This design was run with modified .lib files in place of the original ASAP7 PDK's. Gate delays, capacitances and power were changed (see the excerpt below), so these are not the results of the original ASAP7. The PDK's .lef, .gds and wire RC files are unchanged.

`config.mk`:
```
export PLATFORM = asap7
export DESIGN_NAME = velocity_cell_ctrl
export DESIGN_NICKNAME = d
export VERILOG_FILES = /design/src/rtl/velocity_cell_ctrl.sv
export SDC_FILE = /design/constraint.sdc
export NUM_CORES = 1
export LEC_CHECK = 0
export BC_NLDM_LIB_FILES = /design/modified/asap7sc7p5t_AO_RVT_FF_nldm_211120.lib /design/modified/asap7sc7p5t_INVBUF_RVT_FF_nldm_220122.lib /design/modified/asap7sc7p5t_OA_RVT_FF_nldm_211120.lib /design/modified/asap7sc7p5t_SIMPLE_RVT_FF_nldm_211120.lib /design/modified/asap7sc7p5t_SEQ_RVT_FF_nldm_220123.lib
export BUFFER_PORTS_ARGS = -buffer_cell BUFx2_ASAP7_75t_R
export CORE_AREA = 1 1 13.8 14
export CORNER = BC
export DETAILED_ROUTE_END_ITERATION = 16
export DIE_AREA = 0 0 14.8 15
export HOLD_SLACK_MARGIN = 2.0
export PLACE_DENSITY = 0.69
export SYNTH_ARGS = -nofsm -noshare
export SYNTH_HDL_FRONTEND = slang
export SYNTH_SLANG_ARGS = --single-unit
```
`constraint.sdc`:
```
# times in ps, capacitances in fF
create_clock -name clk -period 405 [get_ports clk]
set_input_delay 40.5 -clock clk [delete_from_list [all_inputs] [get_ports clk]]
set_output_delay 40.5 -clock clk [all_outputs]
set_load 1 [all_outputs]
```
`src/rtl/velocity_cell_ctrl.sv`:
```
// velocity_cell_ctrl
//   Streams one cell's particle velocities out of a shared velocity memory.
//   Address 0 holds the cell's particle count N, and addresses 1..N hold the
//   velocities, packed {vz, vy, vx}. Motion-update writes share the same memory
//   port and always take priority over reads.
//
// Ports
//   clk, rst_n        clock, asynchronous active-low reset
//   start             pulse that starts a stream (ignored unless idle)
//   stall             consumer hold; no new stream read is issued while high
//   wr_req/addr/data  write request; wr_ack is asserted in the same cycle
//   mem_*             single-port memory interface (mem_q arrives 1 cycle after mem_rden)
//   out_valid/addr/data  one streamed velocity per valid cycle
//   particle_count    clamped count latched from address 0
//   busy, done        busy is high outside IDLE; done is a one-cycle end pulse
//   cnt_err           sticky flag, set when the stored count exceeds PARTICLE_NUM-1
module velocity_cell_ctrl #(
  parameter int DATA_WIDTH   = 96,
  parameter int ADDR_WIDTH   = 8,
  parameter int PARTICLE_NUM = 220
) (
  input  logic                  clk,
  input  logic                  rst_n,
  input  logic                  start,
  input  logic                  stall,
  input  logic                  wr_req,
  input  logic [ADDR_WIDTH-1:0] wr_addr,
  input  logic [DATA_WIDTH-1:0] wr_data,
  output logic                  wr_ack,
  output logic [ADDR_WIDTH-1:0] mem_address,
  output logic [DATA_WIDTH-1:0] mem_data,
  output logic                  mem_rden,
  output logic                  mem_wren,
  input  logic [DATA_WIDTH-1:0] mem_q,
  output logic                  out_valid,
  output logic [DATA_WIDTH-1:0] out_data,
  output logic [ADDR_WIDTH-1:0] out_addr,
  output logic [ADDR_WIDTH-1:0] particle_count,
  output logic                  busy,
  output logic                  done,
  output logic                  cnt_err
);

  typedef enum logic [2:0] {IDLE, RD_CNT, WAIT_CNT, STREAM, DRAIN} state_t;

  localparam logic [ADDR_WIDTH-1:0] MAX_ADDR = ADDR_WIDTH'(PARTICLE_NUM - 1);

  state_t                state, state_nxt;
  logic [ADDR_WIDTH-1:0] rd_addr, rd_addr_nxt;
  logic                  rd_issue, stream_issue, done_nxt;
  logic [ADDR_WIDTH-1:0] cnt_raw, cnt_clamped;
  logic                  cnt_over;

  assign cnt_raw     = mem_q[ADDR_WIDTH-1:0];
  assign cnt_over    = cnt_raw > MAX_ADDR;
  assign cnt_clamped = cnt_over ? MAX_ADDR : cnt_raw;

  always_comb begin
    state_nxt    = state;
    rd_addr_nxt  = rd_addr;
    rd_issue     = 1'b0;
    stream_issue = 1'b0;
    done_nxt     = 1'b0;
    case (state)
      IDLE: begin
        rd_addr_nxt = '0;
        if (start) state_nxt = RD_CNT;
      end
      RD_CNT: begin
        // The count read ignores stall and only waits for the port to be free.
        if (!wr_req) begin
          rd_issue  = 1'b1;
          state_nxt = WAIT_CNT;
        end
      end
      WAIT_CNT: begin
        if (cnt_clamped == '0) begin
          state_nxt = IDLE;
          done_nxt  = 1'b1;
        end else begin
          state_nxt   = STREAM;
          rd_addr_nxt = ADDR_WIDTH'(1);
        end
      end
      STREAM: begin
        if (!wr_req && !stall) begin
          rd_issue     = 1'b1;
          stream_issue = 1'b1;
          // rd_addr stops at N, which is at most MAX_ADDR, so it never
          // leaves the memory range.
          if (rd_addr == particle_count) state_nxt = DRAIN;
          else rd_addr_nxt = rd_addr + ADDR_WIDTH'(1);
        end
      end
      DRAIN: begin
        state_nxt = IDLE;
        done_nxt  = 1'b1;
      end
      default: state_nxt = IDLE;
    endcase
  end

  always_ff @(posedge clk or negedge rst_n) begin
    if (!rst_n) begin
      state          <= IDLE;
      rd_addr        <= '0;
      out_valid      <= 1'b0;
      out_addr       <= '0;
      particle_count <= '0;
      cnt_err        <= 1'b0;
      done           <= 1'b0;
    end else begin
      state     <= state_nxt;
      rd_addr   <= rd_addr_nxt;
      out_valid <= stream_issue;
      done      <= done_nxt;
      if (stream_issue) out_addr <= rd_addr;
      if (state == WAIT_CNT) begin
        particle_count <= cnt_clamped;
        if (cnt_over) cnt_err <= 1'b1;
      end
    end
  end

  // The memory registers its read data, so mem_q is already held steady in the
  // out_valid cycle. It is passed through rather than registered a second time.
  assign out_data = out_valid ? mem_q : '0;

  // The write port wins the shared memory port. Gating by rst_n keeps every
  // output at 0 while reset is asserted.
  assign wr_ack      = rst_n & wr_req;
  assign mem_wren    = rst_n & wr_req;
  assign mem_rden    = rst_n & rd_issue;
  assign mem_address = !rst_n ? '0 : (wr_req ? wr_addr : rd_addr);
  assign mem_data    = (rst_n && wr_req) ? wr_data : '0;
  assign busy        = (state != IDLE);

endmodule

```
`asap7_excerpts/config.mk`:
```
# Excerpt of asap7/config.mk
# A value set with ?= is a default, which the design's own settings replace.
export DONT_USE_CELLS          = *x1p*_ASAP7* *xp*_ASAP7*
export DONT_USE_CELLS          += SDF* ICG*
export IO_PLACER_H             ?= M4
export IO_PLACER_V             ?= M5
export MIN_ROUTING_LAYER       ?= M2
export MIN_CLK_ROUTING_LAYER   ?= M4
export MAX_ROUTING_LAYER       ?= M7
```
`asap7_excerpts/tech.lef`:
```
# Excerpt of asap7/lef/asap7_tech_1x_201209.lef
LAYER M1
  TYPE ROUTING ;
  DIRECTION VERTICAL ;
  PITCH 0.036 ;
  WIDTH 0.018 ;
END M1
LAYER M2
  TYPE ROUTING ;
  DIRECTION HORIZONTAL ;
  WIDTH 0.018 ;
  PITCH 0.045 0.036 ;
END M2
LAYER M3
  TYPE ROUTING ;
  DIRECTION VERTICAL ;
  PITCH 0.036 ;
  WIDTH 0.018 ;
END M3
LAYER M4
  TYPE ROUTING ;
  DIRECTION HORIZONTAL ;
  PITCH 0.048 ;
  WIDTH 0.024 ;
END M4
LAYER M5
  TYPE ROUTING ;
  DIRECTION VERTICAL ;
  PITCH 0.048 ;
  WIDTH 0.024 ;
END M5
LAYER M6
  TYPE ROUTING ;
  DIRECTION HORIZONTAL ;
  PITCH 0.064 ;
  WIDTH 0.032 ;
END M6
LAYER M7
  TYPE ROUTING ;
  DIRECTION VERTICAL ;
  PITCH 0.064 ;
  WIDTH 0.032 ;
  TYPE ROUTING ;
  DIRECTION VERTICAL ;
END M7
# Excerpt of asap7/lef/asap7sc7p5t_28_R_1x_220121a.lef
SITE asap7sc7p5t
  CLASS CORE ;
  SIZE 0.054 BY 0.270 ;
END asap7sc7p5t
```
`asap7_excerpts/setRC.tcl`:
```
# Excerpt of asap7/setRC.tcl
# kohm/um and fF/um, for estimates until the routed wires are extracted.
set_layer_rc -layer M2 -resistance 4.62311E-02 -capacitance 1.84542E-01
set_layer_rc -layer M3 -resistance 3.63251E-02 -capacitance 1.53955E-01
set_layer_rc -layer M4 -resistance 2.03083E-02 -capacitance 1.89434E-01
set_layer_rc -layer M5 -resistance 1.93005E-02 -capacitance 1.71593E-01
set_layer_rc -layer M6 -resistance 1.18619E-02 -capacitance 1.76146E-01
set_layer_rc -layer M7 -resistance 1.25311E-02 -capacitance 1.47030E-01
set_wire_rc -signal -resistance 3.23151E-02 -capacitance 1.73323E-01
set_wire_rc -clock -resistance 5.13971E-02 -capacitance 1.44549E-01
```
`asap7_excerpts/modified/cells.lib`:
```
/* modified .lib (not the original values) */
/* An excerpt, not the whole library; the values are the modified ones that the flow read. It holds,
   for a selection of cell families, the type with the most total area after synthesis (run 1). It
   also covers part of the worst setup path after synthesis (run 1). Delay tables are given for some
   arcs of that path, cut to the rows and columns near its slews and loads. Where several tables fit
   an arc's edges, the slowest sets its delay; tables that set no delay on this path are left out.
   Further tables are examples, with their first few index points only. Units and nominal
   conditions, the same in each file, are given once. Other cells, attributes and tables are
   omitted. */
/* /design/modified/asap7sc7p5t_AO_RVT_FF_nldm_211120.lib (modified) */
library (asap7sc7p5t_AO_RVT_FF_nldm_211120) {
  delay_model : table_lookup;
  capacitive_load_unit (1,ff);
  leakage_power_unit : "1pW";
  time_unit : "1ps";
  voltage_unit : "1V";
  nom_voltage : 0.77;
  lu_table_template (delay_template_7x7_x1) {
    variable_1 : input_net_transition;
    variable_2 : total_output_net_capacitance;
  }
  cell (AO21x1_ASAP7_75t_R) {
    area : 0.08748;
    leakage_power () {
      value : 52.4897;
    }
    pin (Y) {
      direction : output;
      function : "(A1 * A2) + (B)";
      max_capacitance : 46.08;
      timing () {
        related_pin : "A1";
        timing_sense : positive_unate;
        timing_type : combinational;
        cell_rise (delay_template_7x7_x1) {
          index_1 ("5, 10, 20");
          index_2 ("0.72, 1.44, 2.88");
          values ( \
            "10.4597, 12.3893, 15.8454", \
            "11.2044, 13.1372, 16.5888", \
            "12.4375, 14.4056, 17.8939" \
          );
        }
      }
    }
    pin (A1) {
      direction : input;
      capacitance : 0.76881;
    }
    pin (A2) {
      direction : input;
      capacitance : 0.786375;
    }
    pin (B) {
      direction : input;
      capacitance : 0.786734;
    }
  }
}
/* /design/modified/asap7sc7p5t_INVBUF_RVT_FF_nldm_220122.lib (modified) */
library (asap7sc7p5t_INVBUF_RVT_FF_nldm_211120) {
  lu_table_template (delay_template_7x7_x1) {
    variable_1 : input_net_transition;
    variable_2 : total_output_net_capacitance;
  }
  power_lut_template (power_template_7x7_x1) {
    variable_1 : input_transition_time;
    variable_2 : total_output_net_capacitance;
  }
  cell (BUFx2_ASAP7_75t_R) {
    area : 0.0729;
    leakage_power () {
      value : 88.7182;
    }
    pin (Y) {
      direction : output;
      function : "A";
      max_capacitance : 92.16;
      internal_power () {
        related_pin : "A";
        rise_power (power_template_7x7_x1) {
          index_1 ("5, 10");
          index_2 ("1.44, 2.88");
          values ( \
            "0.261356, 0.273283", \
            "0.253533, 0.263919" \
          );
        }
      }
    }
    pin (A) {
      direction : input;
      capacitance : 0.790548;
    }
  }
  cell (BUFx6f_ASAP7_75t_R) {
    area : 0.1458;
    pin (Y) {
      direction : output;
      function : "A";
      max_capacitance : 184.32;
      timing () {
        related_pin : "A";
        timing_sense : positive_unate;
        timing_type : combinational;
        cell_fall (delay_template_7x7_x1) {
          index_1 ("10, 20");
          index_2 ("2.88, 5.76");
          values ( \
            "14.568, 16.3327", \
            "17.9203, 19.7123" \
          );
        }
      }
    }
    pin (A) {
      direction : input;
      capacitance : 1.82643;
    }
  }
  cell (INVx1_ASAP7_75t_R) {
    area : 0.04374;
    leakage_power () {
      value : 19.8959;
    }
    pin (Y) {
      direction : output;
      function : "!A";
      max_capacitance : 46.08;
      timing () {
        related_pin : "A";
        timing_sense : negative_unate;
        timing_type : combinational;
        cell_rise (delay_template_7x7_x1) {
          index_1 ("5, 10, 20");
          index_2 ("0.72, 1.44, 2.88");
          values ( \
            "4.7877, 6.60815, 10.1729", \
            "6.15016, 8.15834, 11.707", \
            "8.0783, 10.7458, 14.9491" \
          );
        }
      }
    }
    pin (A) {
      direction : input;
      capacitance : 0.902505;
    }
  }
}
/* /design/modified/asap7sc7p5t_OA_RVT_FF_nldm_211120.lib (modified) */
library (asap7sc7p5t_OA_RVT_FF_nldm_211120) {
  lu_table_template (delay_template_7x7_x1) {
    variable_1 : input_net_transition;
    variable_2 : total_output_net_capacitance;
  }
  cell (OA211x2_ASAP7_75t_R) {
    area : 0.11664;
    leakage_power () {
      value : 101.08;
    }
    pin (Y) {
      direction : output;
      function : "(A1 * B * C) + (A2 * B * C)";
      max_capacitance : 92.16;
      timing () {
        related_pin : "C";
        timing_sense : positive_unate;
        timing_type : combinational;
        when : "(A1 * A2 * B)";
        cell_fall (delay_template_7x7_x1) {
          index_1 ("5, 10");
          index_2 ("1.44, 2.88");
          values ( \
            "24.7008, 27.3438", \
            "26.0902, 28.7454" \
          );
        }
      }
    }
    pin (A1) {
      direction : input;
      capacitance : 0.551989;
    }
    pin (A2) {
      direction : input;
      capacitance : 0.581827;
    }
    pin (B) {
      direction : input;
      capacitance : 0.445757;
    }
    pin (C) {
      direction : input;
      capacitance : 0.456206;
    }
  }
  cell (OA21x2_ASAP7_75t_R) {
    area : 0.10206;
    pin (Y) {
      direction : output;
      function : "(A1 * B) + (A2 * B)";
      max_capacitance : 92.16;
      timing () {
        related_pin : "A1";
        timing_sense : positive_unate;
        timing_type : combinational;
        cell_fall (delay_template_7x7_x1) {
          index_1 ("5, 10");
          index_2 ("1.44, 2.88");
          values ( \
            "15.4598, 17.7217", \
            "16.4306, 18.6879" \
          );
        }
      }
    }
    pin (A1) {
      direction : input;
      capacitance : 0.630724;
    }
    pin (A2) {
      direction : input;
      capacitance : 0.66146;
    }
    pin (B) {
      direction : input;
      capacitance : 0.649047;
    }
  }
}
/* /design/modified/asap7sc7p5t_SIMPLE_RVT_FF_nldm_211120.lib (modified) */
library (asap7sc7p5t_SIMPLE_RVT_FF_nldm_250407) {
  lu_table_template (delay_template_7x7) {
    variable_1 : input_net_transition;
    variable_2 : total_output_net_capacitance;
  }
  power_lut_template (power_template_7x7) {
    variable_1 : input_transition_time;
    variable_2 : total_output_net_capacitance;
  }
  cell (AND3x1_ASAP7_75t_R) {
    area : 0.08748;
    cell_leakage_power : 61.903;
    leakage_power () {
      value : 61.903;
    }
    pin (Y) {
      direction : output;
      function : "(A * B * C)";
      max_capacitance : 46.08;
      timing () {
        related_pin : "A";
        timing_sense : positive_unate;
        timing_type : combinational;
        cell_rise (delay_template_7x7) {
          index_1 ("5, 10, 20");
          index_2 ("0.72, 1.44, 2.88");
          values ( \
            "10.743, 12.4891, 15.4705", \
            "11.5995, 13.3358, 16.3126", \
            "13.2972, 15.0426, 18.0288" \
          );
        }
      }
      internal_power () {
        related_pin : "C";
        rise_power (power_template_7x7) {
          index_1 ("5, 10");
          index_2 ("0.72, 1.44");
          values ( \
            "0.296942, 0.305006", \
            "0.288187, 0.296164" \
          );
        }
      }
    }
    pin (A) {
      direction : input;
      capacitance : 0.810119;
    }
    pin (B) {
      direction : input;
      capacitance : 0.759434;
    }
    pin (C) {
      direction : input;
      capacitance : 0.800317;
    }
  }
  cell (NAND2x1_ASAP7_75t_R) {
    area : 0.08748;
    cell_leakage_power : 70.1019;
    leakage_power () {
      value : 70.1019;
    }
    pin (Y) {
      direction : output;
      function : "(!A) + (!B)";
      max_capacitance : 46.08;
      timing () {
        related_pin : "A";
        timing_sense : negative_unate;
        timing_type : combinational;
        cell_rise (delay_template_7x7) {
          index_1 ("5, 10");
          index_2 ("0.72, 1.44");
          values ( \
            "5.04071, 6.34218", \
            "6.10609, 7.41533" \
          );
        }
      }
    }
    pin (A) {
      direction : input;
      capacitance : 1.38109;
    }
    pin (B) {
      direction : input;
      capacitance : 1.3831;
    }
  }
  cell (NOR2x1_ASAP7_75t_R) {
    area : 0.08748;
    cell_leakage_power : 27.065;
    leakage_power () {
      value : 27.065;
    }
    pin (Y) {
      direction : output;
      function : "(!A * !B)";
      max_capacitance : 46.08;
      timing () {
        related_pin : "A";
        timing_sense : negative_unate;
        timing_type : combinational;
        cell_rise (delay_template_7x7) {
          index_1 ("5, 10, 20");
          index_2 ("0.72, 1.44, 2.88");
          values ( \
            "7.89409, 10.0919, 14.3906", \
            "9.31204, 11.58, 15.9002", \
            "11.1388, 13.8429, 18.6433" \
          );
        }
      }
    }
    pin (A) {
      direction : input;
      capacitance : 1.32912;
    }
    pin (B) {
      direction : input;
      capacitance : 1.34711;
    }
  }
  cell (OR2x2_ASAP7_75t_R) {
    area : 0.08748;
    pin (Y) {
      direction : output;
      function : "(A) + (B)";
      max_capacitance : 92.16;
      timing () {
        related_pin : "B";
        timing_sense : positive_unate;
        timing_type : combinational;
        cell_fall (delay_template_7x7) {
          index_1 ("20, 40, 80");
          index_2 ("1.44, 2.88");
          values ( \
            "22.6119, 25.2693", \
            "27.6378, 30.392", \
            "34.576, 37.4686" \
          );
        }
      }
    }
    pin (A) {
      direction : input;
      capacitance : 0.568378;
    }
    pin (B) {
      direction : input;
      capacitance : 0.566322;
    }
  }
  cell (OR3x1_ASAP7_75t_R) {
    area : 0.08748;
    cell_leakage_power : 56.7892;
    leakage_power () {
      value : 56.7892;
    }
    pin (Y) {
      direction : output;
      function : "(A) + (B) + (C)";
      max_capacitance : 46.08;
    }
    pin (A) {
      direction : input;
      capacitance : 0.647158;
    }
    pin (B) {
      direction : input;
      capacitance : 0.607055;
    }
    pin (C) {
      direction : input;
      capacitance : 0.639805;
    }
  }
  cell (OR4x1_ASAP7_75t_R) {
    area : 0.10206;
    pin (Y) {
      direction : output;
      function : "(A) + (B) + (C) + (D)";
      max_capacitance : 46.08;
      timing () {
        related_pin : "D";
        timing_sense : positive_unate;
        timing_type : combinational;
        cell_fall (delay_template_7x7) {
          index_1 ("5, 10");
          index_2 ("2.88, 5.76");
          values ( \
            "36.0377, 44.6744", \
            "36.8965, 45.5325" \
          );
        }
      }
    }
    pin (A) {
      direction : input;
      capacitance : 0.650361;
    }
    pin (B) {
      direction : input;
      capacitance : 0.607509;
    }
    pin (C) {
      direction : input;
      capacitance : 0.606211;
    }
    pin (D) {
      direction : input;
      capacitance : 0.624139;
    }
  }
  cell (TIEHIx1_ASAP7_75t_R) {
    area : 0.04374;
    cell_leakage_power : 0.639986;
    leakage_power () {
      value : 0.639986;
    }
    pin (H) {
      direction : output;
      function : "1";
    }
  }
  cell (XOR2x2_ASAP7_75t_R) {
    area : 0.16038;
    cell_leakage_power : 181.378;
    leakage_power () {
      value : 181.378;
    }
    pin (Y) {
      direction : output;
      function : "(A * !B) + (!A * B)";
      max_capacitance : 92.16;
      timing () {
        related_pin : "A";
        timing_sense : non_unate;
        timing_type : combinational;
        cell_fall (delay_template_7x7) {
          index_1 ("20, 40, 80");
          index_2 ("1.44, 2.88");
          values ( \
            "20.8889, 23.1689", \
            "25.6862, 28.0365", \
            "32.4719, 34.9227" \
          );
        }
      }
    }
    pin (A) {
      direction : input;
      capacitance : 1.45391;
    }
    pin (B) {
      direction : input;
      capacitance : 1.57934;
    }
  }
}
/* /design/modified/asap7sc7p5t_SEQ_RVT_FF_nldm_220123.lib (modified) */
library (asap7sc7p5t_SEQ_RVT_FF_nldm_220123) {
  lu_table_template (delay_template_7x7) {
    variable_1 : input_net_transition;
    variable_2 : total_output_net_capacitance;
  }
  power_lut_template (passive_power_template_7x1) {
    variable_1 : input_transition_time;
  }
  cell (DFFASRHQNx1_ASAP7_75t_R) {
    area : 0.37908;
    leakage_power () {
      value : 141.097;
    }
    pin (QN) {
      direction : output;
      function : "IQN";
      max_capacitance : 46.08;
      timing () {
        related_pin : "CLK";
        timing_sense : non_unate;
        timing_type : rising_edge;
        cell_rise (delay_template_7x7) {
          index_1 ("5, 10");
          index_2 ("5.76, 11.52, 23.04");
          values ( \
            "55.9834, 72.4464, 103.23", \
            "57.5094, 74.0094, 104.727" \
          );
        }
      }
    }
    pin (CLK) {
      direction : input;
      capacitance : 0.518247;
      internal_power () {
        when : "(!D * !RESETN * !SETN * !QN)";
        rise_power (passive_power_template_7x1) {
          index_1 ("5, 10, 20");
          values ( \
            "0.25422, 0.250542, 0.246979" \
          );
        }
      }
    }
    pin (D) {
      direction : input;
      capacitance : 0.642132;
    }
    pin (RESETN) {
      direction : input;
      capacitance : 0.826996;
    }
    pin (SETN) {
      direction : input;
      capacitance : 1.19939;
    }
    ff (IQN,IQNN) {
      clear : "!SETN";
      clocked_on : "CLK";
      next_state : "!D";
      preset : "!RESETN";
    }
  }
}
```
(results with the modified .lib)
# After elaboration in Yosys (flattened, before gate mapping)
# Cells that the tools add are included.
# classes
n_addsub,1
order_cmp,1
eq_ne,11
mux,21
bitwise_logic,2
reduce_logical,11
# op_table
cell,count
2-to-1 mux 96 bit,2
2-to-1 mux 8 bit,6
one-hot mux 8 bit (3 select lines),1
2-to-1 mux 3 bit,4
"!= test 2 bit, second input constant",6
one-hot mux 3 bit (4 select lines),1
"adder 8 x 1 -> 8 bit, second input constant",1
equality test 8 bit,1
"> comparator 8 bit, second input constant",1
zero test 8 bit,1
AND reduction 4 bit,2
"equality test 3 x 2 -> 1 bit, second input constant",2
nonzero test 3 bit,2
2-to-1 mux 1 bit,4
one-hot mux 1 bit (2 select lines),2
"equality test 3 x 1 -> 1 bit, second input constant",1
"equality test 3 bit, second input constant",1
zero test 3 bit,1
bitwise AND 1 bit,2
logical AND 1 bit,2
zero test 1 bit,2
2-to-1 mux 2 bit,1
AND reduction 2 bit,1
# word_totals
regBits,30
input_bits,205
output_inout_bits,223
word_cells,54

# Logic depth before layout (Yosys ltp)
# Gate-level depths: netlist (run 1).
# depth
depth_word,5
ltp_mapped,7

# Worst setup path before layout (run 1)
# No wires, ideal clock.
# synth_timing
path_kind,reg-to-reg
startpoint,reg rd_addr[7]
endpoint,reg rd_addr[0]
setup_ps,5.8
arrival_ps,199.8
required_ps,399.2
path_slack_ps,199.4
stages_incl_launch_ff,7
n_path_buf,1
period_less_slack_ps,205.6
cell_sequence,DFFASRHQNx1 > XOR2x2 > OR4x1 > OR2x2 > BUFx6f > OA21x2 > OA211x2
# synth_via
elab_chain_cells,3
# synth_rtl
element,line,source
"start, declared",49,"logic [ADDR_WIDTH-1:0] rd_addr, rd_addr_nxt;"
"start signal, assigned",114,rd_addr <= rd_addr_nxt;
equality test 8 bit,91,if (rd_addr == particle_count) state_nxt = DRAIN;
!= test 2 bit (no source line),-,
AND reduction 4 bit (no source line),-,
# Every way passes these cells.
# A chain may end at the register's enable or synchronous reset.

# Worst setup path in the final report (run 1)
# layout_timing
startpoint,reg out_valid
endpoint,out out_data[80]
# layout_via
elab_chain_cells,1
# layout_rtl
element,line,source
"start, declared",35,"output logic out_valid,"
"start signal, assigned",115,out_valid <= stream_issue;
2-to-1 mux 96 bit,127,assign out_data = out_valid ? mem_q : '0;
"end, declared",36,"output logic [DATA_WIDTH-1:0] out_data,"
# Every way passes these cells.

# Use of the excerpt's cells after synthesis (run 1)
# synth_cells_by_type
cell_type,count,total_area_um2
DFFASRHQNx1,30,11.372
AND3x1,105,9.185
BUFx2,41,2.989
NAND2x1,19,1.662
OA211x2,14,1.633
INVx1,35,1.531
OA21x2,15,1.531
OR3x1,13,1.137
XOR2x2,7,1.123
AO21x1,10,0.875
OR4x1,8,0.816
BUFx6f,5,0.729
NOR2x1,8,0.700
OR2x2,4,0.350
TIEHIx1,1,0.044
other types (12),124,11.795
all cells,439,47.472

# Worst setup path after synthesis (run 1), arc by arc
# No wires, ideal clock.
# synth_launch
path_kind,reg-to-reg
launch_clk_at_ps,0.0
# synth_arcs
cell_type,pins,edges,input_slew_ps,output_load_fF,cell_delay_ps
DFFASRHQNx1,CLK to QN,rise to rise,0.0,6.99,58.0
XOR2x2,A to Y,rise to fall,50.8,0.62,26.2
OR4x1,D to Y,fall to fall,6.9,3.15,37.2
OR2x2,B to Y,fall to fall,24.0,1.82,24.3
BUFx6f,A to Y,fall to fall,10.1,5.56,16.2
OA21x2,A1 to Y,fall to fall,8.9,0.45,14.7
OA211x2,C to Y,fall to fall,5.2,0.64,23.3
# synth_capture
arrival_ps,199.8
required_ps,399.2
path_slack_ps,199.4

(results with the modified .lib)
==> impl_metrics.yaml, run 1 <==
status:
  status: "complete, no violations"
cts:
  clock-sinks: 30
  htree_num_levels: 2
  clockRootBuffer: "BUFx4"
  clock_path_buffers: 2
  cts_hold_buf: 0
  cts_tree: "done"
  cts.clk_slew.worst_paths_ps: 17
  cts_resized: 0
  cts_buffers: 5
  cts_setup_buffers: 0
  clkLatencyLatePin_ps: 46
routing:
  wire_per_inst_um: 2.05
  wl_um: 1960
  dr.pass1.iters: 4
  wl_m2_um: 596
  viasPerCell: 6.10
  drt_iter0_drc: 233
  drc_errors: 0
  dr_wl_m4_um: 334
  dr_wl_m3_um: 770
  ant_nets: 0
  via_count: 5826
finish:
  postLayoutCoreUtil_pct: 49.6
  layout-drive-gt1-share_pct: 67.8
  multi_input_area_um2: 30.7
  diodes: 0
  nets: 1065
  nFillCells: 938
  seq_area_um2: 11.4
  areaGrowthSynthToFinish_pct: 69.1
floorplan:
  fp-row-count: 47
  start_util_pct: 29.4
  die_x_um: 14.8
  core_area_um2: 162
  fp.dieH_um: 15
  die_area_um2: 222
  io-pin-count: 428
timing:
  fin_crit_sh_pct: 66.7
  worstMarginPinSlew_ps: 218
  hold_violations: 0
  skew_ps: 2.99
  setup_viol: 0
  drv_slew: 0
  rsz0062_at_grt: "false"
  finalSetupTns_ps: 0
  finalCriticalPeriod_ps: 270
  max_slew_margin_pct: 31.8
  fmax_ghz: 3.70
pwr:
  switchingPower_mw: 0.327
  power_leakage_nw: 48.6
  ir_drop_uv: 2680
  p_comb_share_pct: 65.6
  p_per_area_nw_per_um2: 9880
  p_seq_share_pct: 22.5
  intPower_mw: 0.466
  switching_share_pct: 41.2
  p_clk_share_pct: 11.9
critical_path:
  critPathKind: "register to primary output"
  cp.required_ps: 365
  crit_fanout: 58
  worstPathArrival_ps: 229
  worst_setup_path_end_kind: "primary output"
  start_kind: "register"
logic_synthesis:
  yosys_warnings: 1
  synth_top_area_cell: "DFFASRHQNx1"
  syn_inst: 439
  synth_top_area_share_pct: 24.0
  synth_cell_type_count: 27
  synth_area_leaders: "DFFASRHQNx1 24%, AND3x1 19%, AND2x2 19%"
  synth-seq-area-share_pct: 24.0
  ys_ff_latch: 30
  synth.cell_area_um2: 47.5
  syn_area_per_cell_um2: 0.108
placement:
  dpl.hpwl_um: 1670
  portBuffers: 427
  gp_congestion: 0.614
global_route:
  gr-usage-all-layers_pct: 10.0
  grt_max_degree: 98
  grt_pass1_wl_um: 2850
  grt_pass1_vias: 5453
  grt_overflow: 0
hold_path:
  hp-class: "primary input to register"
run:
  cap_violations: 0
-- critical path, cell delays in order (launching register included) --
cell and delay [ps]:
DFFASRHQNx1 45, INVx2 45, BUFx6f 44, AND2x2 15, BUFx2 14
-- cell usage after synthesis --
cell	number
AOI22x1	1
AO221x1	1
AND2x2	102
AOI21x1	3
OR4x1	8
XOR2x1	1
OA211x2	14
NAND2x1	19
BUFx6f	5
OA21x2	15
AND3x1	105
AO22x1	2
DFFASRHQNx1	30
OR3x1	13
AND4x1	4
BUFx2	41
INVx1	35
OAI21x1	4
NAND3x1	1
BUFx3	1
XOR2x2	7
NOR2x1	8
TIEHIx1	1
AO21x1	10
OA22x2	1
AOI211x1	3
OR2x2	4
-- sequential cells by signal, summed over array words and instances, names as in the netlist --
name            cells
particle_count      8
out_valid           1
rd_addr             8
done                1
state               3
out_addr            8
cnt_err             1
-- kinds of logic (layout without fill, tap and decap cells) --
kind of cell | count (synthesis) | count (layout) | synth area share, %
AND/OR/NAND/NOR | 264 | 264 | 49.2
buffers and inverters | 82 | 475 | 11.2
AO/OA/AOI/OAI | 54 | 54 | 12.8
flip-flops | 30 | 30 | 24.0
XOR/XNOR | 8 | 8 | 2.73
other | 1 | 30 | 0.0921
-- layout by cell type, fill, tap and decap left out, types with 4 or more instances in the layout --
cell type	synthesis	layout
OA211x2	14	14
BUFx4	0	5
OA21x2	15	15
AND4x1	4	4
AND2x2	102	102
NOR2x1	8	8
OR2x2	4	4
OAI21x1	4	4
BUFx2	41	427
XOR2x2	7	7
OR4x1	8	8
AND3x1	105	105
AO21x1	10	10
OR3x1	13	13
DFFASRHQNx1	30	30
NAND2x1	19	19
INVx1	35	34
TIEHIx1	1	30
-- final timing paths --
| kind | depth (start not counted) | slack [ps] | endpoint | startpoint |
|---|---|---|---|---|
| min reg2reg | 1 | 45 | particle_count[5] | particle_count[5] |
| max | 4 | 135 | out_data[80] | out_valid |
| max reg2reg | 5 | 178 | rd_addr[4] | rd_addr[1] |
| max in group asynchronous | 2 | 280 | particle_count[6] | rst_n |
| min in group asynchronous | 1 | 19 | out_addr[1] | rst_n |
| min | 2 | 10 | state[0] | start |
-- routing by layer --
layer | global-route usage (%) | vias to the layer above
M1 | - | 2265
M4 | 6.69 | 281
M6 | 0 | 0
M3 | 16.9 | 597
M7 | 0 | -
M5 | 7.04 | 2
M2 | 19.4 | 2681
-- final cells by class --
class                   instances  share of cell area, %
flip-flops and latches         30                   14.2
repair buffers                432                   39.6
well taps                      94                   3.42
inverters                      35                   1.93
multi-input cells             326                   38.3
clock buffers                   8                   1.02
tie cells                      30                   1.63
-- power groups by stage --
stage,Combinational (mW),Clock (mW),Sequential (mW)
floorplan,0.370,0,0.159
global placement,0.521,0,0.180
detailed placement,0.522,0,0.181
CTS,0.524,0.0947,0.179
global route,0.544,0.0983,0.183
finish,0.520,0.0943,0.179
-- stage by stage --
stage / total power, mW / worst slack [ps] / hold WS [ps] / std cells / cell area (um^2)
CTS: 0.798 / 136 / 9.41 / 955 / 80.3
detailed placement: 0.703 / 163 / 44.8 / 947 / 79.4
global placement: 0.702 / 164 / 44.3 / 947 / 79.4
finish: 0.793 / 135 / 9.59 / 955 / 80.3
global route: 0.825 / 128 / 9.20 / 955 / 80.3
floorplan: 0.529 / 199 / 23.6 / 468 / 48.7
Power figures use the tool's default switching activity.
==> inputs of run 2 (changes only) <==
Settings changed: CORE_AREA 1 1 13.8 14 to 1 1 13.9 14.1, DIE_AREA 0 0 14.8 15 to 0 0 14.9 15.1, PLACE_DENSITY 0.69 to 0.71.
Clock period 405 ps to 241 ps, I/O delays scaled along.
(results with the modified .lib)
==> impl_metrics.yaml, run 2 (synthesis results as in run 1) <==
status:
  status: "complete, no violations"
pwr:
  p_clk_share_pct: 13.5
  intPower_mw: 0.826
  power_leakage_nw: 50.7
  p_seq_share_pct: 20.4
  ir_drop_uv: 4490
  p_comb_share_pct: 66.1
  switching_share_pct: 40.5
  p_per_area_nw_per_um2: 16900
  switchingPower_mw: 0.563
timing:
  drv_slew: 0
  worstMarginPinSlew_ps: 152
  finalSetupTns_ps: 0
  setup_viol: 0
  skew_ps: 2.54
  fin_crit_sh_pct: 94.7
  finalCriticalPeriod_ps: 228
  hold_violations: 0
  max_slew_margin_pct: 52.6
  rsz0062_at_grt: "false"
  worst_slack_ps: 12.7
  fmax_ghz: 4.38
cts:
  cts_setup_buffers: 0
  clkLatencyLatePin_ps: 46
  clockRootBuffer: "BUFx4"
  htree_num_levels: 2
  cts_tree: "done"
  clock_path_buffers: 2
  cts.clk_slew.worst_paths_ps: 17
  cts_buffers: 5
  clock-sinks: 30
critical_path:
  crit_start: "state[1]"
  worstPathArrival_ps: 204
  crit_fanout: 12
  worstReg2RegStart: "rd_addr[6]"
  worst_setup_path_end_kind: "primary output"
  critPathKind: "register to primary output"
  cp.required_ps: 217
  start_kind: "register"
global_route:
  grt_max_degree: 98
  grt_pass1_vias: 5663
  gr-usage-all-layers_pct: 9.74
  grt_overflow: 0
  grt_pass1_wl_um: 2890
finish:
  final_common_cell: "BUFx2"
  top_regs: "out_addr x8, particle_count x8, rd_addr x8"
  diodes: 0
  nFillCells: 955
  areaGrowthSynthToFinish_pct: 73.5
  final_cell_mix: "436 x BUFx2, 105 x AND3x1, 102 x AND2x2"
  finalInstanceArea_um2: 82.3
  layout-drive-gt1-share_pct: 68.6
  nets: 1086
routing:
  via_count: 5889
  ant_nets: 0
  wire_per_inst_um: 1.96
  drt_iter0_drc: 166
  dr.pass1.iters: 4
  wl_um: 1910
  viasPerCell: 6.02
  drc_errors: 0
floorplan:
  fp.dieH_um: 15.1
  die_area_um2: 225
  io-pin-count: 428
  start_util_pct: 28.5
  core_area_um2: 167
  die_x_um: 14.9
  fp-row-count: 48
hold_path:
  hold_start: "mem_q[5]"
  hp-class: "primary input to register"
placement:
  portBuffers: 427
  dp_worst_setup_slack_ps: 37.1
  gp_congestion: 0.614
  placed_cell_area_um2: 80.6
  dpl.hpwl_um: 1630
run:
  cap_violations: 0
==> run 2: timing repair <==
action                    in CTS  in global routing
hold buffers                  10                  0
hold endpoints to repair      10                  0
gates resized for setup        0                  0
==> run 2: path summary, 6_finish.rpt <==
kind	end	slack [ps]	cells after the start
min	particle_count[4]	3	3
min in group asynchronous	out_addr[5]	20	3
max reg2reg	rd_addr[0]	33	5
max	mem_rden	13	4
min reg2reg	particle_count[5]	45	1
max in group asynchronous	state[0]	178	3
==> run 2: stage by stage <==
step	utilization [%]	instances	hold slack [ps]	power (mW)
after floorplan	-	468	7.20	0.888
after global placement	48.4	960	31.3	1.20
after detailed placement	48.4	960	31.2	1.20
after CTS	49.4	978	2.33	1.40
after global routing	49.4	978	2.83	1.44
final	49.4	978	2.82	1.39
==> run 2: layer usage <==
metal	vias to the layer above	wire, um	track usage (%)
M7	-	0	0
M6	0	0	0
M5	0	204	5.05
M4	261	275	5.72
M3	556	781	17.1
M2	2766	651	20.3
M1	2306	-	-
==> run 2: layout make-up <==
type	count	area [um^2]	area share, %
tie cells	30	1.31	1.59
flip-flops and latches	30	11.4	13.8
multi-input cells	326	30.7	37.3
inverters	35	1.55	1.88
well taps	96	2.80	3.40
clock buffers	8	0.977	1.19
repair buffers	453	33.6	40.8
==> run 2: worst max-delay path: stages, from the launching register on <==
cell and delay, ps:
DFFASRHQNx1 67, NOR2x1 15, AND3x1 35, OA21x2 23, BUFx2 15
==> run 2: power by group through the flow <==
stage                     Clock [mW]  Combinational (mW)  Sequential [mW]
after CTS                      0.188               0.924            0.285
after global routing           0.195               0.959            0.290
after detailed placement           0               0.916            0.288
after global placement             0               0.914            0.286
final                          0.187               0.918            0.284
after floorplan                    0               0.622            0.267
==> inputs of run 3 (changes only) <==
Settings changed: CELL_PAD_IN_SITES_DETAIL_PLACEMENT set to 1, CELL_PAD_IN_SITES_GLOBAL_PLACEMENT set to 2, CORE_AREA 1 1 13.9 14.1 to not set, CORE_MARGIN set to 1, CORE_UTILIZATION set to 16, DIE_AREA 0 0 14.9 15.1 to not set, PLACE_DENSITY 0.71 to 0.8.
(results with the modified .lib)
==> impl_metrics.yaml, run 3 (synthesis results as in run 1) <==
routing:
  dr.pass1.iters: 2
  dr_wl_m3_um: 834
  dr_wl_m4_um: 355
  wl_m2_um: 768
  wl_um: 2170
  via_count: 5987
  wire_per_inst_um: 2.15
  drc_errors: 0
  viasPerCell: 5.91
  ant_nets: 0
  drt_iter0_drc: 124
hold_path:
  hold_start: "mem_q[5]"
  hp-class: "primary input to register"
floorplan:
  fp-row-count: 63
  start_util_pct: 16.3
  io-pin-count: 428
  die_area_um2: 370
  die_x_um: 19.2
  core_area_um2: 292
  fp.dieH_um: 19.2
cts:
  cts_tree: "done"
  cts_buffers: 5
  clock-sinks: 30
  htree_num_levels: 2
  clkLatencyLatePin_ps: 47
  cts.clk_slew.worst_paths_ps: 17
  clockRootBuffer: "BUFx4"
  clock_path_buffers: 2
pwr:
  power_leakage_nw: 51.2
  p_per_area_nw_per_um2: 16900
  ir_drop_uv: 4070
timing:
  worstMarginPinSlew_ps: 155
  rsz0062_at_grt: "false"
  max_slew_margin_pct: 51.7
  finalSetupTns_ps: 0
  hold_violations: 0
  fin_crit_sh_pct: 96.5
  finalCriticalPeriod_ps: 232
  skew_ps: 3.17
  drv_slew: 0
  setup_viol: 0
  fmax_ghz: 4.30
global_route:
  gr-usage-all-layers_pct: 6.63
  grt_pass1_wl_um: 3150
  grt_max_degree: 98
  grt_pass1_vias: 5884
  grt_overflow: 0
critical_path:
  crit_start: "state[0]"
  crit_fanout: 13
  worstPathArrival_ps: 208
  r2r_slack_ps: 33
  cpPeakStageDelay_ps: 46
  cp.required_ps: 217
  timing.critical_path.buf_inv: 2
  worst_setup_path_end_kind: "primary output"
  critPathTopFamily: "simple AND/OR/NAND/NOR gates"
  critPathKind: "register to primary output"
  worstReg2RegStart: "rd_addr[1]"
  cp_cell_sequence: "BUFx3 -> NOR2x1 -> AND3x1 -> OA21x2 -> BUFx2"
  critPathSlowestCell: "DFFASRHQNx1"
  start_kind: "register"
finish:
  layout-drive-gt1-share_pct: 68.8
  final_common_cell: "BUFx2"
  layout.cells.non_filler: 1013
  diodes: 0
  nets: 1091
  top_regs: "out_addr x8, particle_count x8, rd_addr x8"
  final_cell_mix: "437 x BUFx2, 105 x AND3x1, 102 x AND2x2"
  areaGrowthSynthToFinish_pct: 76.2
run:
  cap_violations: 0
placement:
  dp_cells: 993
  portBuffers: 427
  dpl.hpwl_um: 1840
  gp_congestion: 0.568
status:
  status: "complete, no violations"
-- run 3: cell types whose count changed in the layout (fill, tap and decap cells not counted), sizes merged --
cell	change
BUF	+5
-- run 3: where the power goes --
group | switching (mW) | internal [mW]
Sequential | 0.0662 | 0.206
Clock | 0.0714 | 0.0997
Combinational | 0.439 | 0.529
-- run 3: through the flow --
step	power (mW)	utilization (%)	hold slack [ps]	setup slack (ps)	instance area, um^2
after floorplan	0.888	-	7.20	35.4	48.7
after global placement	1.23	28.0	38.1	36.6	81.9
after detailed placement	1.24	28.0	37.8	35.7	81.9
after CTS	1.42	28.6	6.13	6.15	83.6
after global routing	1.47	28.6	7.04	1.92	83.7
final	1.41	28.6	7.30	8.54	83.7
-- run 3: path summary, 6_finish.rpt --
kind,to,cells after the start
min,particle_count[5],4
min in group asynchronous,state[2],3
max in group asynchronous,particle_count[3],3
max reg2reg,rd_addr[0],5
max,mem_rden,5
min reg2reg,particle_count[5],1
-- run 3: final cells by class --
class	instances	area, um^2
fillers	1826	208
repair buffers	458	34.2
multi-input cells	326	30.7
flip-flops and latches	30	11.4
well taps	126	3.67
inverters	35	1.56
tie cells	30	1.31
clock buffers	8	0.860
-- run 3: tightest hold or removal path, stage by stage --
cell     delay, ps
BUFx2           17
INVx1            7
OR3x1           12
OAI21x1          5
-- run 3: what timing repair did --
action	CTS	global route
setup buffers	0	1
gates resized for setup	0	1
endpoints found under the setup margin	0	41
hold endpoints to repair	13	0
hold buffers	11	0
-- run 3: per-layer routing --
metal / GRT usage, % / up-vias
M1: - / 2316
M2: 13.8 / 2889
M5: 3.16 / 2
M7: 0 / -
M3: 11.2 / 543
M6: 0 / 0
M4: 4.88 / 237
